## src/rtl/sram_arb_pkg.sv

```systemverilog
// Shared types and constants for the two-port SRAM arbiter.
// FSM encoding, chip indices and wait-counter sizing live here.
package sram_arb_pkg;

  typedef enum logic [1:0] {
    ST_IDLE   = 2'd0,
    ST_SETUP  = 2'd1,
    ST_ACCESS = 2'd2,
    ST_HOLD   = 2'd3
  } state_e;

  localparam logic CHIP_HI = 1'b1;
  localparam logic CHIP_LO = 1'b0;

  // Wide enough for the largest legal WAIT_CYCLES (15).
  localparam int CNT_W = 4;

  // Even word addresses live in chip 1 (upper lanes), odd ones in chip 0.
  function automatic logic chip_of(input logic addr0);
    return addr0 ? CHIP_LO : CHIP_HI;
  endfunction

endpackage

```

## src/rtl/sram_arb_pick.sv

```systemverilog
// Combinational grant selection between the two requesters.
// Round-robin tie-break when SRAM_ARB_RR_EN is defined, else fixed priority to port 0.
module sram_arb_pick
  import sram_arb_pkg::*;
(
  input  logic [1:0] req_i,
  input  logic       last_grant_i,
  output logic       valid_o,
  output logic       port_o
);

`ifdef SRAM_ARB_RR_EN
  always_comb begin
    valid_o = |req_i;
    port_o  = req_i[1];
    if (req_i == 2'b11) begin
      port_o = ~last_grant_i;
    end
  end
`else
  logic unused_last_grant;
  assign unused_last_grant = last_grant_i;

  always_comb begin
    valid_o = |req_i;
    port_o  = ~req_i[0];
  end
`endif

endmodule

```

## src/rtl/sram_arbiter.sv

```systemverilog
// Two-port arbiter sequencing SETUP/ACCESS/HOLD cycles on a 2x16-bit external SRAM.
// Optional round-robin arbitration: define SRAM_ARB_RR_EN (default is fixed priority, port 0 first).
module sram_arbiter
  import sram_arb_pkg::*;
#(
  parameter int WAIT_CYCLES = 2
) (
  input  logic        clk,
  input  logic        reset_n,

  input  logic        p0_req,
  input  logic [18:0] p0_addr,
  input  logic        p0_rw,
  input  logic        p0_uds,
  input  logic        p0_lds,
  input  logic [15:0] p0_wdata,
  output logic [15:0] p0_rdata,
  output logic        p0_ack,

  input  logic        p1_req,
  input  logic [18:0] p1_addr,
  input  logic        p1_rw,
  input  logic        p1_uds,
  input  logic        p1_lds,
  input  logic [15:0] p1_wdata,
  output logic [15:0] p1_rdata,
  output logic        p1_ack,

  output logic [17:0] ram_addr,
  output logic [31:0] ram_data_write,
  input  logic [31:0] ram_data_read,
  output logic        ram_data_is_output,
  output logic [1:0]  ram_ce_n,
  output logic [1:0]  ram_ub_n,
  output logic [1:0]  ram_lb_n,
  output logic [1:0]  ram_we_n,
  output logic [1:0]  ram_oe_n
);

  localparam logic [CNT_W-1:0] WAIT_LAST = CNT_W'(WAIT_CYCLES - 1);

  state_e           state_q, state_d;
  logic [CNT_W-1:0] cnt_q, cnt_d;
  logic             last_grant_q, last_grant_d;
  logic             load;

  logic             pick_valid;
  logic             pick_port;

  logic             port_q;
  logic [18:0]      addr_q;
  logic             rw_q;
  logic             uds_q;
  logic             lds_q;
  logic [15:0]      wdata_q;

  logic [17:0]      ram_addr_q, ram_addr_d;
  logic [31:0]      ram_wdata_q, ram_wdata_d;
  logic             dout_en_q, dout_en_d;
  logic [1:0]       ce_n_q, ce_n_d;
  logic [1:0]       ub_n_q, ub_n_d;
  logic [1:0]       lb_n_q, lb_n_d;
  logic [1:0]       we_n_q, we_n_d;
  logic [1:0]       oe_n_q, oe_n_d;

  logic [15:0]      p0_rdata_q, p1_rdata_q;
  logic             p0_ack_q, p1_ack_q;
  logic             chip;
  logic [15:0]      rd_lane;
  logic             capture;

  sram_arb_pick u_pick (
    .req_i        ({p1_req, p0_req}),
    .last_grant_i (last_grant_q),
    .valid_o      (pick_valid),
    .port_o       (pick_port)
  );

  // FSM state register
  always_ff @(posedge clk or negedge reset_n) begin
    if (!reset_n) begin
      state_q      <= ST_IDLE;
      cnt_q        <= '0;
      last_grant_q <= 1'b1;
    end else begin
      state_q      <= state_d;
      cnt_q        <= cnt_d;
      last_grant_q <= last_grant_d;
    end
  end

  always_comb begin
    state_d      = state_q;
    cnt_d        = cnt_q;
    last_grant_d = last_grant_q;
    load         = 1'b0;
    unique case (state_q)
      ST_IDLE: begin
        if (pick_valid) begin
          load         = 1'b1;
          last_grant_d = pick_port;
          state_d      = ST_SETUP;
        end
      end
      ST_SETUP: begin
        cnt_d   = WAIT_LAST;
        state_d = ST_ACCESS;
      end
      ST_ACCESS: begin
        if (cnt_q == '0) begin
          state_d = ST_HOLD;
        end else begin
          cnt_d = cnt_q - 1'b1;
        end
      end
      ST_HOLD: begin
        state_d = ST_IDLE;
      end
      default: state_d = ST_IDLE;
    endcase
  end

  // Request latch: only written when IDLE grants, so later req/addr changes are ignored.
  always_ff @(posedge clk) begin
    if (load) begin
      port_q  <= pick_port;
      addr_q  <= pick_port ? p1_addr  : p0_addr;
      rw_q    <= pick_port ? p1_rw    : p0_rw;
      uds_q   <= pick_port ? p1_uds   : p0_uds;
      lds_q   <= pick_port ? p1_lds   : p0_lds;
      wdata_q <= pick_port ? p1_wdata : p0_wdata;
    end
  end

  assign chip = chip_of(addr_q[0]);

  // Pin registers load from the current state, so the pins trail the FSM by one cycle.
  always_comb begin
    ram_addr_d  = ram_addr_q;
    ram_wdata_d = ram_wdata_q;
    dout_en_d   = 1'b0;
    ce_n_d      = 2'b11;
    ub_n_d      = 2'b11;
    lb_n_d      = 2'b11;
    we_n_d      = 2'b11;
    oe_n_d      = 2'b11;
    if (state_q != ST_IDLE) begin
      ram_addr_d   = addr_q[18:1];
      ce_n_d[chip] = 1'b0;
      ub_n_d[chip] = ~uds_q;
      lb_n_d[chip] = ~lds_q;
      if (!rw_q) begin
        dout_en_d   = 1'b1;
        ram_wdata_d = {wdata_q, wdata_q};
        if (state_q == ST_ACCESS) begin
          we_n_d[chip] = 1'b0;
        end
      end else if (state_q != ST_HOLD) begin
        oe_n_d[chip] = 1'b0;
      end
    end
  end

  always_ff @(posedge clk or negedge reset_n) begin
    if (!reset_n) begin
      ram_addr_q  <= '0;
      ram_wdata_q <= '0;
      dout_en_q   <= 1'b0;
      ce_n_q      <= 2'b11;
      ub_n_q      <= 2'b11;
      lb_n_q      <= 2'b11;
      we_n_q      <= 2'b11;
      oe_n_q      <= 2'b11;
    end else begin
      ram_addr_q  <= ram_addr_d;
      ram_wdata_q <= ram_wdata_d;
      dout_en_q   <= dout_en_d;
      ce_n_q      <= ce_n_d;
      ub_n_q      <= ub_n_d;
      lb_n_q      <= lb_n_d;
      we_n_q      <= we_n_d;
      oe_n_q      <= oe_n_d;
    end
  end

  // The HOLD-state edge closes the last ACCESS pin cycle: sample read data and raise ack.
  assign rd_lane = (chip == CHIP_HI) ? ram_data_read[31:16] : ram_data_read[15:0];
  assign capture = (state_q == ST_HOLD) && rw_q && (uds_q || lds_q);

  always_ff @(posedge clk or negedge reset_n) begin
    if (!reset_n) begin
      p0_ack_q   <= 1'b0;
      p1_ack_q   <= 1'b0;
      p0_rdata_q <= '0;
      p1_rdata_q <= '0;
    end else begin
      p0_ack_q <= (state_q == ST_HOLD) && !port_q;
      p1_ack_q <= (state_q == ST_HOLD) &&  port_q;
      if (capture && !port_q) begin
        p0_rdata_q <= rd_lane;
      end
      if (capture && port_q) begin
        p1_rdata_q <= rd_lane;
      end
    end
  end

  assign p0_ack             = p0_ack_q;
  assign p1_ack             = p1_ack_q;
  assign p0_rdata           = p0_rdata_q;
  assign p1_rdata           = p1_rdata_q;
  assign ram_addr           = ram_addr_q;
  assign ram_data_write     = ram_wdata_q;
  assign ram_data_is_output = dout_en_q;
  assign ram_ce_n           = ce_n_q;
  assign ram_ub_n           = ub_n_q;
  assign ram_lb_n           = lb_n_q;
  assign ram_we_n           = we_n_q;
  assign ram_oe_n           = oe_n_q;

endmodule

```

## config.mk

```make
export PLATFORM = ihp-sg13g2
export DESIGN_NAME = sram_arbiter
export DESIGN_NICKNAME = d
export VERILOG_FILES = /design/src/rtl/sram_arb_pkg.sv /design/src/rtl/sram_arb_pick.sv /design/src/rtl/sram_arbiter.sv
export SDC_FILE = /design/constraint.sdc
export NUM_CORES = 1
export LEC_CHECK = 0
export ABC_AREA = 1
export BUFFER_PORTS_ARGS = -buffer_cell sg13g2_buf_1
export CAP_MARGIN = 20
export CORE_MARGIN = 20
export CORE_UTILIZATION = 54
export CTS_CLUSTER_SIZE = 5
export DETAILED_ROUTE_END_ITERATION = 7
export PLACE_DENSITY = 0.89
export SETUP_SLACK_MARGIN = 0.05
export SLEW_MARGIN = 40
export SYNTH_ARGS = -nofsm -noshare
export SYNTH_HDL_FRONTEND = slang
export SYNTH_HIERARCHICAL = 1
export SYNTH_SLANG_ARGS = --single-unit
```

## constraint.sdc

```tcl
create_clock -name clk -period 2.11 [get_ports clk]
set_input_delay 0.3165 -clock clk [delete_from_list [all_inputs] [get_ports clk]]
set_output_delay 0.3165 -clock clk [all_outputs]
set_load 0.1 [all_outputs]
```

==> metrics, run 1 <==
status=complete, but fails checks; failing checks=fanout limit; DRC Markers=0; total gr overflow=0; worst-case clock buffer depth=3; post-route antenna net violation count=0; # Post-CTS Setup Buffers=0; worst path bufs/invs=4; vias=4362; drt first-iter violations=141; switching power total=5.01 mW; Seq pwr share=43.1%; row count=34; CTS Root Cell=buf_4; max-fanout violation count=1; # diodes=0; WL/cell=26.4 um; CTS Sinks=124; most used cell, CP=buf_1; Post-CTS Resized=0; critical path's top delay family=buffers and inverters; cell count after synthesis=512; Final Hold Slack=0.0510 ns; commonest non-fill, non-tap cell in the layout=buf_1; IO buf count=206; leakage=390 nW; final non-filler cell total=818; cell total after placement=765; first-pass GRT wire length=33300 um; GPL Wtd Cong=0.644; Setup CP Type=register to register; Layout Utilization=71.5%; fin. max-slew vios=0; Core Box Area=17100 um2; H-tree levels=5; setup ws final=0.552 ns; I/O Pins=207; max-cap violation count=0; num tapcells=0; antenna violations before repair=0; area added between synthesis and finish=27.4%; fmax=642 MHz; Fin. Hold Viols=0; Clk Latency, worst-skew pair=0.43 ns; Total Wirelength=21600 um; crit path cell chain=nor2_2 -> nand2_1 -> buf_1 -> nor2_2 -> buf_1 -> buf_1 -> buf_1 -> nand2_1 -> nand3_1; Worst slew margin=81.6%; min Tclk post-route=1.56 ns; Worst-path clk slew=0.04 ns; CP max stage cell=dfrbpq_1; Initial Util=56.1%; mean area per synthesized cell=18.7 um2; Hold WC Path Type=input pin to register; Worst-Margin Slew=0.461 ns; number of fillers in the final layout=743; pin count of the biggest net entering global routing=17; routed vias/inst=5.33; part of the power in the clock network=15.3%; area post-placement=11300 um2; Final Power=11.8 mW; endpoints failing setup=0; Ys Warns=4; share of layout cells above drive strength 1=7.21%; combinational cell fraction of total power=41.6%; Place WS=0.469 ns; global-route usage over all layers=9.77%; Final Instance Area=12200 um2; post-detail-place hpwl=17500 um; Worst Path Max Fanout=8; VDD IR max=13.5 mV; Sw Share=42.3%; CP Capture Type=register; Internal=6.83 mW; Synth Cell Area=9580 um2; TritonCTS clock tree=done; RSZ-0062 raised after global routing=false; vias in the first global route=4725; die span in y=173 um; pwr dens=970 nW/um2; Final #Nets=928; Final Cycle Share=73.9%; WP data required=2.41 ns; total CTS buffers=49; crit path DAT=1.86 ns; TNS Setup=0 ns; worst clock skew=0.00928 ns; drt pass-1 iters=4; cts hold-fix bufs=0; Die Area=30000 um2; Die W=173 um; Startpoint Class=register; slowest cell delay on critical path=0.21 ns; most frequent cells in the layout=buf_1 (256), nand2_1 (153), dfrbpq_1 (124), o21ai_1 (50), tiehi (39)
sequential cells by signal, summed over array words and instances, names as in the netlist:
name and cells:
addr_q 19, state_q 2, ram_lb_n 2, port_q 1, p0_ack 1, ram_data_is_output 1, cnt_q 4, uds_q 1
ram_ce_n 2, p0_rdata 16, ram_we_n 2, p1_ack 1, lds_q 1, wdata_q 16, ram_addr 18, ram_oe_n 2
p1_rdata 16, ram_data_write 16, rw_q 1, ram_ub_n 2
routing by layer:
layer,track usage [%],vias to the layer above,wire (um)
Metal1,-,2336,-
Metal2,22.9,1955,10800
Metal3,16.8,71,10500
Metal4,0.135,0,342
Metal5,0,-,0
worst min-delay path, stage by stage:
cell	delay (ns)
buf_1	0.05
nand2_1	0.03
nand2_1	0.04
path summary, 6_finish.rpt:
kind | startpoint | end | slack, ns | cells after the start
min in group asynchronous | reset_n | ram_addr[17]$_DFFE_PN0P_ | 0.29 | 2
max in group asynchronous | reset_n | ram_data_write[15]$_DFFE_PN0P_ | 1.40 | 3
hold reg to reg | port_q$_DFFE_PP_ | p0_ack$_DFF_PN0_ | 0.27 | 1
setup reg to reg | state_q[0]$_DFFE_PN0P_ | addr_q[12]$_DFFE_PP_ | 0.55 | 9
hold / removal | p0_addr[2] | addr_q[2]$_DFFE_PP_ | 0.05 | 3
setup / recovery | state_q[0]$_DFFE_PN0P_ | addr_q[12]$_DFFE_PP_ | 0.55 | 9
power groups by stage:
stage	clock network (mW)	logic, mW	registers, mW
2_1_floorplan	0	2.07	7.08
3_3_place_gp	0	4.82	5.09
3_5_place_dp	0	4.91	5.13
4_1_cts	1.82	4.94	5.11
5_1_grt	1.94	5.16	5.19
6_report	1.81	4.92	5.11
cell type report:
class	instances	area [um2]	share of cell area, %
tie	39	283	2.32
inverter	23	134	1.10
sequential	124	6070	49.7
multi-input combinational	321	2960	24.3
clock inverter	4	21.8	0.178
clock buffer	49	856	7.01
timing repair buffer	258	1880	15.4
Note: power is estimated with default switching activity, not from simulation.
==> run 2: changes to the inputs <==
--- a/config.mk
+++ b/config.mk
@@ -9,10 +9,10 @@
 export BUFFER_PORTS_ARGS = -buffer_cell sg13g2_buf_1
 export CAP_MARGIN = 20
 export CORE_MARGIN = 20
-export CORE_UTILIZATION = 54
+export CORE_UTILIZATION = 46
 export CTS_CLUSTER_SIZE = 5
 export DETAILED_ROUTE_END_ITERATION = 7
-export PLACE_DENSITY = 0.89
+export PLACE_DENSITY = 0.81
 export SETUP_SLACK_MARGIN = 0.05
 export SLEW_MARGIN = 40
 export SYNTH_ARGS = -nofsm -noshare
==> constraint.sdc (replaced) <==
create_clock -name clk -period 1.39 [get_ports clk]
set_input_delay 0.2085 -clock clk [delete_from_list [all_inputs] [get_ports clk]]
set_output_delay 0.2085 -clock clk [all_outputs]
set_load 0.1 [all_outputs]
==> metrics, run 2 (synthesis results as in run 1) <==
row count=37 (+8.8%); TNS Setup=0 ns (unchanged); RSZ-0062 raised after global routing=false; Fin. Hold Viols=0 (unchanged); CP Capture Type=register; H-tree levels=5 (unchanged); vias in the first global route=4668 (-1.2%); max-cap violation count=0 (unchanged); status=complete, but fails checks; Hold WC Path Type=input pin to register; die span in y=184 um (+6.4%); total CTS buffers=49 (unchanged); num tapcells=0 (unchanged); IO buf count=206 (unchanged); pin count of the biggest net entering global routing=17 (unchanged); cts hold-fix bufs=0 (unchanged); Worst slew margin=82.2% (+0.61 points); crit path DAT=1.42 ns (-0.44 ns); failing checks=fanout limit; drt first-iter violations=206 (+46%); Post-CTS Resized=0 (unchanged); hold wc startpoint=p0_wdata[1]; R2R Path Start=state_q[0]$_DFFE_PN0P_; WP data required=1.62 ns (-0.79 ns); share of layout cells above drive strength 1=9.15% (+1.9 points); Die Area=34000 um2 (+13%); max reg flops=19 (unchanged); # Post-CTS Setup Buffers=0 (unchanged); max-fanout violation count=1 (unchanged); routed vias/inst=5.33 (-0.13%); first-pass GRT wire length=32800 um (-1.4%); commonest non-fill, non-tap cell in the layout=buf_1; TritonCTS clock tree=done; leakage=549 nW (+41%); Setup CP Type=register to register; CTS Sinks=124 (unchanged); antenna violations before repair=0 (unchanged); VDD IR max=39.6 mV (+190%); endpoints failing setup=0 (unchanged); # diodes=0 (unchanged); WL/cell=26.4 um (about the same); drt pass-1 iters=4 (unchanged); min Tclk post-route=1.19 ns (-0.370 ns); vias=4367 (+0.11%); Worst-Margin Slew=0.446 ns (-0.0153 ns); I/O Pins=207 (unchanged); Setup crit start=state_q[0]$_DFFE_PN0P_; Worst Path Max Fanout=8 (unchanged); Final Cycle Share=85.5% (+12 points); Initial Util=47.6% (-8.5 points); total gr overflow=0 (unchanged); Reg2Reg Setup Slack=0.20 ns (-0.35 ns); Startpoint Class=register; worst-case clock buffer depth=3 (unchanged); Final #Nets=930 (+0.22%); fin. max-slew vios=0 (unchanged); Total Wirelength=21700 um (+0.25%); Core Box Area=20100 um2 (+18%); Biggest register=addr_q; post-route antenna net violation count=0 (unchanged); Final Power=19.9 mW (+68%); GPL Wtd Cong=0.611 (-5.1%); fmax=842 MHz (+31%); CTS Root Cell=buf_8; most frequent cells in the layout=buf_1 (242), nand2_1 (153), dfrbpq_1 (124), o21ai_1 (50); Clk Latency, worst-skew pair=0.36 ns (-0.07 ns); area added between synthesis and finish=35.8%; Die W=184 um (+6.4%); worst clock skew=0.00695 ns (-0.00233 ns); Worst-path clk slew=0.02 ns (-0.02 ns); global-route usage over all layers=8.61% (-1.2 points); DRC Markers=0 (unchanged); post-detail-place hpwl=17700 um (+1.3%); pwr dens=1530 nW/um2 (+58%); Layout Utilization=64.6% (-6.8 points)
## run 2: power breakdown
part	internal, mW	switching (mW)
Sequential	7.15	0.583
Clock	3.41	1.32
Combinational	1.57	5.92
Total	12.1	7.82
## run 2: final timing paths
kind,endpoint,depth (start not counted)
worst min-delay path,wdata_q[1]$_DFFE_PP_,3
worst max register to register,wdata_q[5]$_DFFE_PP_,7
min in group asynchronous,ram_addr[13]$_DFFE_PN0P_,1
worst min register to register,p0_ack$_DFF_PN0_,1
max in group asynchronous,state_q[1]$_DFFE_PN0P_,4
worst max-delay path,wdata_q[5]$_DFFE_PP_,7
## run 2: layer usage
layer	part of all wire, %	up-vias	wire (um)	GRT usage [%]
Metal5	0	-	0	0
Metal4	2.0	0	431	0.0534
Metal3	47	81	10200	14.3
Metal2	51	1953	11100	20.9
Metal1	-	2333	-	-
## run 2: worst max-delay path, cell delays in order, from the launching register on
cell,delay (ns)
dfrbpq_1,0.20
nor2_2,0.12
nand2_1,0.18
nor2b_2,0.09
buf_1,0.16
buf_1,0.18
nand2_1,0.09
nand3_1,0.05
## run 2: final cells by class
class,instances,area [um2]
Tie cell,39,283
Multi-Input combinational cell,321,2960
Inverter,23,134
Fill cell,963,7120
Sequential cell,124,6070
Clock buffer,49,1500
Clock inverter,4,21.8
Timing Repair Buffer,260,2030
## run 2: through the flow
stage | hold WS (ns) | instance area [um2] | std cells | worst slack [ns]
2_1_floorplan | 0.242 | 9860 | 550 | 0.312
3_3_place_gp | 0.251 | 11500 | 765 | 0.260
3_5_place_dp | 0.263 | 11500 | 767 | 0.190
4_1_cts | 0.00451 | 13000 | 820 | 0.191
5_1_grt | 0.00666 | 13000 | 820 | 0.0700
6_report | 0.0226 | 13000 | 820 | 0.202
==> run 3: changes to the inputs <==
--- a/config.mk
+++ b/config.mk
@@ -8,13 +8,14 @@
 export ABC_AREA = 1
 export BUFFER_PORTS_ARGS = -buffer_cell sg13g2_buf_1
 export CAP_MARGIN = 20
+export CELL_PAD_IN_SITES_DETAIL_PLACEMENT = 0
+export CELL_PAD_IN_SITES_GLOBAL_PLACEMENT = 1
 export CORE_MARGIN = 20
-export CORE_UTILIZATION = 46
+export CORE_UTILIZATION = 36
 export CTS_CLUSTER_SIZE = 5
 export DETAILED_ROUTE_END_ITERATION = 7
-export PLACE_DENSITY = 0.81
+export PLACE_DENSITY = 0.8
 export SETUP_SLACK_MARGIN = 0.05
-export SLEW_MARGIN = 40
 export SYNTH_ARGS = -nofsm -noshare
 export SYNTH_HDL_FRONTEND = slang
 export SYNTH_HIERARCHICAL = 1
==> metrics, run 3 (synthesis results as in run 1) <==
status=complete, but fails checks; failing checks=fanout limit; Reg2Reg Setup Slack=0.17 ns (-0.03 ns); Core Box Area=25800 um2 (+28%); Die W=203 um (+10%); area added between synthesis and finish=36.0%; pwr dens=1530 nW/um2 (about the same); vias in the first global route=4875 (+4.4%); Worst slew margin=81.9% (-0.31 points); Biggest register=addr_q; multi-input logic area=2960 um2 (unchanged); RSZ-0062 raised after global routing=false; fmax=821 MHz (-2.5%); WP data required=1.63 ns (about the same); antenna violations before repair=0 (unchanged); leakage=894 nW (+63%); max-fanout violation count=1 (unchanged); I/O Pins=207 (unchanged); Die Area=41300 um2 (+21%); Post-CTS Resized=0 (unchanged); WL/cell=26.6 um (+0.91%); commonest non-fill, non-tap cell in the layout=buf_1; Worst-Margin Slew=0.453 ns (+0.00771 ns); total CTS buffers=49 (unchanged); fin. max-slew vios=0 (unchanged); routed vias/inst=5.22 (-2.0%); Clk Latency, worst-skew pair=0.37 ns (about the same); WL Metal3=11400 um (+12%); die span in y=203 um (+10%); max-cap violation count=0 (unchanged); number of fillers in the final layout=1454 (+51%); crit path capture=ram_data_write[19]$_DFFE_PN0P_; Worst-path clk slew=0.02 ns (about the same); drt first-iter violations=147 (-29%); Setup crit start=state_q[0]$_DFFE_PN0P_; CTS Root Cell=buf_8; total gr overflow=0 (unchanged); first-pass GRT wire length=33300 um (+1.5%); TNS Setup=0 ns (unchanged); R2R Path Start=state_q[0]$_DFFE_PN0P_; Reg area=6070 um2 (unchanged); pin count of the biggest net entering global routing=17 (unchanged); post-route antenna net violation count=0 (unchanged); Worst Path Max Fanout=8 (unchanged); GPL Wtd Cong=0.609 (-0.34%); post-detail-place hpwl=18000 um (+1.8%); crit path DAT=1.46 ns (+0.04 ns); DRC Markers=0 (unchanged); TritonCTS clock tree=done; CTS Sinks=124 (unchanged); worst clock skew=0.00725 ns (+0.000300 ns); most frequent cells in the layout=buf_1 (254), nand2_1 (153), dfrbpq_1 (124), o21ai_1 (50), tiehi (39); H-tree levels=5 (unchanged); global-route usage over all layers=7.15% (-1.5 points); Final #Nets=938 (+0.86%); # diodes=0 (unchanged); worst-case clock buffer depth=3 (unchanged); Fin. Hold Viols=0 (unchanged); Layout Utilization=50.4% (-14 points); CP Capture Type=register; Hold WC Path Type=input pin to register; VDD IR max=12.6 mV (-68%); Metal2 Routed Length=10600 um (-4.5%); vias=4321 (-1.1%); share of layout cells above drive strength 1=8.09% (-1.1 points); drt pass-1 iters=4 (unchanged); min Tclk post-route=1.22 ns (+0.0302 ns); RR Endpoint=ram_data_write[19]$_DFFE_PN0P_; Initial Util=37.1% (-10 points); row count=42 (+14%); num tapcells=0 (unchanged); Startpoint Class=register; Final Cycle Share=87.7% (+2.2 points); Final Power=19.9 mW (about the same); endpoints failing setup=0 (unchanged); max reg flops=19 (unchanged); Metal4 WL post-DR=149 um (-65%); Setup CP Type=register to register; Total Wirelength=22100 um (+1.9%); worst reg-to-reg path cell count=5 (-2); IO buf count=206 (unchanged)
[run 3: worst min-delay path by stage]
| stage | start | end | slack (ns) | depth (start not counted) |
|---|---|---|---|---|
| floorplan | port_q$_DFFE_PP_ | p0_ack$_DFF_PN0_ | 0.24 | 1 |
| global placement | port_q$_DFFE_PP_ | p0_ack$_DFF_PN0_ | 0.26 | 1 |
| detailed placement | port_q$_DFFE_PP_ | p0_ack$_DFF_PN0_ | 0.26 | 1 |
| CTS | p0_wdata[8] | wdata_q[8]$_DFFE_PP_ | 0.005 | 3 |
| global route | p0_addr[18] | addr_q[18]$_DFFE_PP_ | 0.008 | 3 |
| finish | p0_addr[4] | addr_q[4]$_DFFE_PP_ | 0.02 | 3 |
[run 3: repair_timing]
item                      in CTS  in global routing
hold buffers                   4                  0
hold endpoints to repair       4                  0
setup buffers                  0                  0
[run 3: metrics by stage]
step	instances	hold WS, ns	worst slack (ns)	instance area [um2]
floorplan	550	0.242	0.312	9860
global placement	770	0.256	0.218	11400
detailed placement	771	0.257	0.162	11400
CTS	828	0.00526	0.164	13000
global route	828	0.00773	0.0848	13000
finish	828	0.0249	0.172	13000
[run 3: layer usage]
metal	part of all wire [%]	global-route usage, %	vias to the layer above
Metal1	-	-	2351
Metal2	48	15.3	1934
Metal3	51	13.4	36
Metal4	0.68	0	0
Metal5	0	0	-
[run 3: final cells by class]
type,count,share of cell area [%]
clock inverters,4,0.167
flip-flops and latches,124,46.6
tie cells,39,2.17
inverters,23,1.03
repair buffers,268,15.7
multi-input cells,321,22.7
clock buffers,49,11.5
[run 3: worst max-delay path, cell delays in order (launching register included)]
cell and delay [ns]:
dfrbpq_1 0.21, nor2_2 0.07, buf_1 0.17, nor2_2 0.19
buf_1 0.24, mux2_1 0.20
[run 3: report_power, final]
group          total [mW]  internal, mW  switching (mW)
Clock                4.73          3.41            1.32
Sequential           7.76          7.15           0.610
Combinational        7.46          1.56            5.90
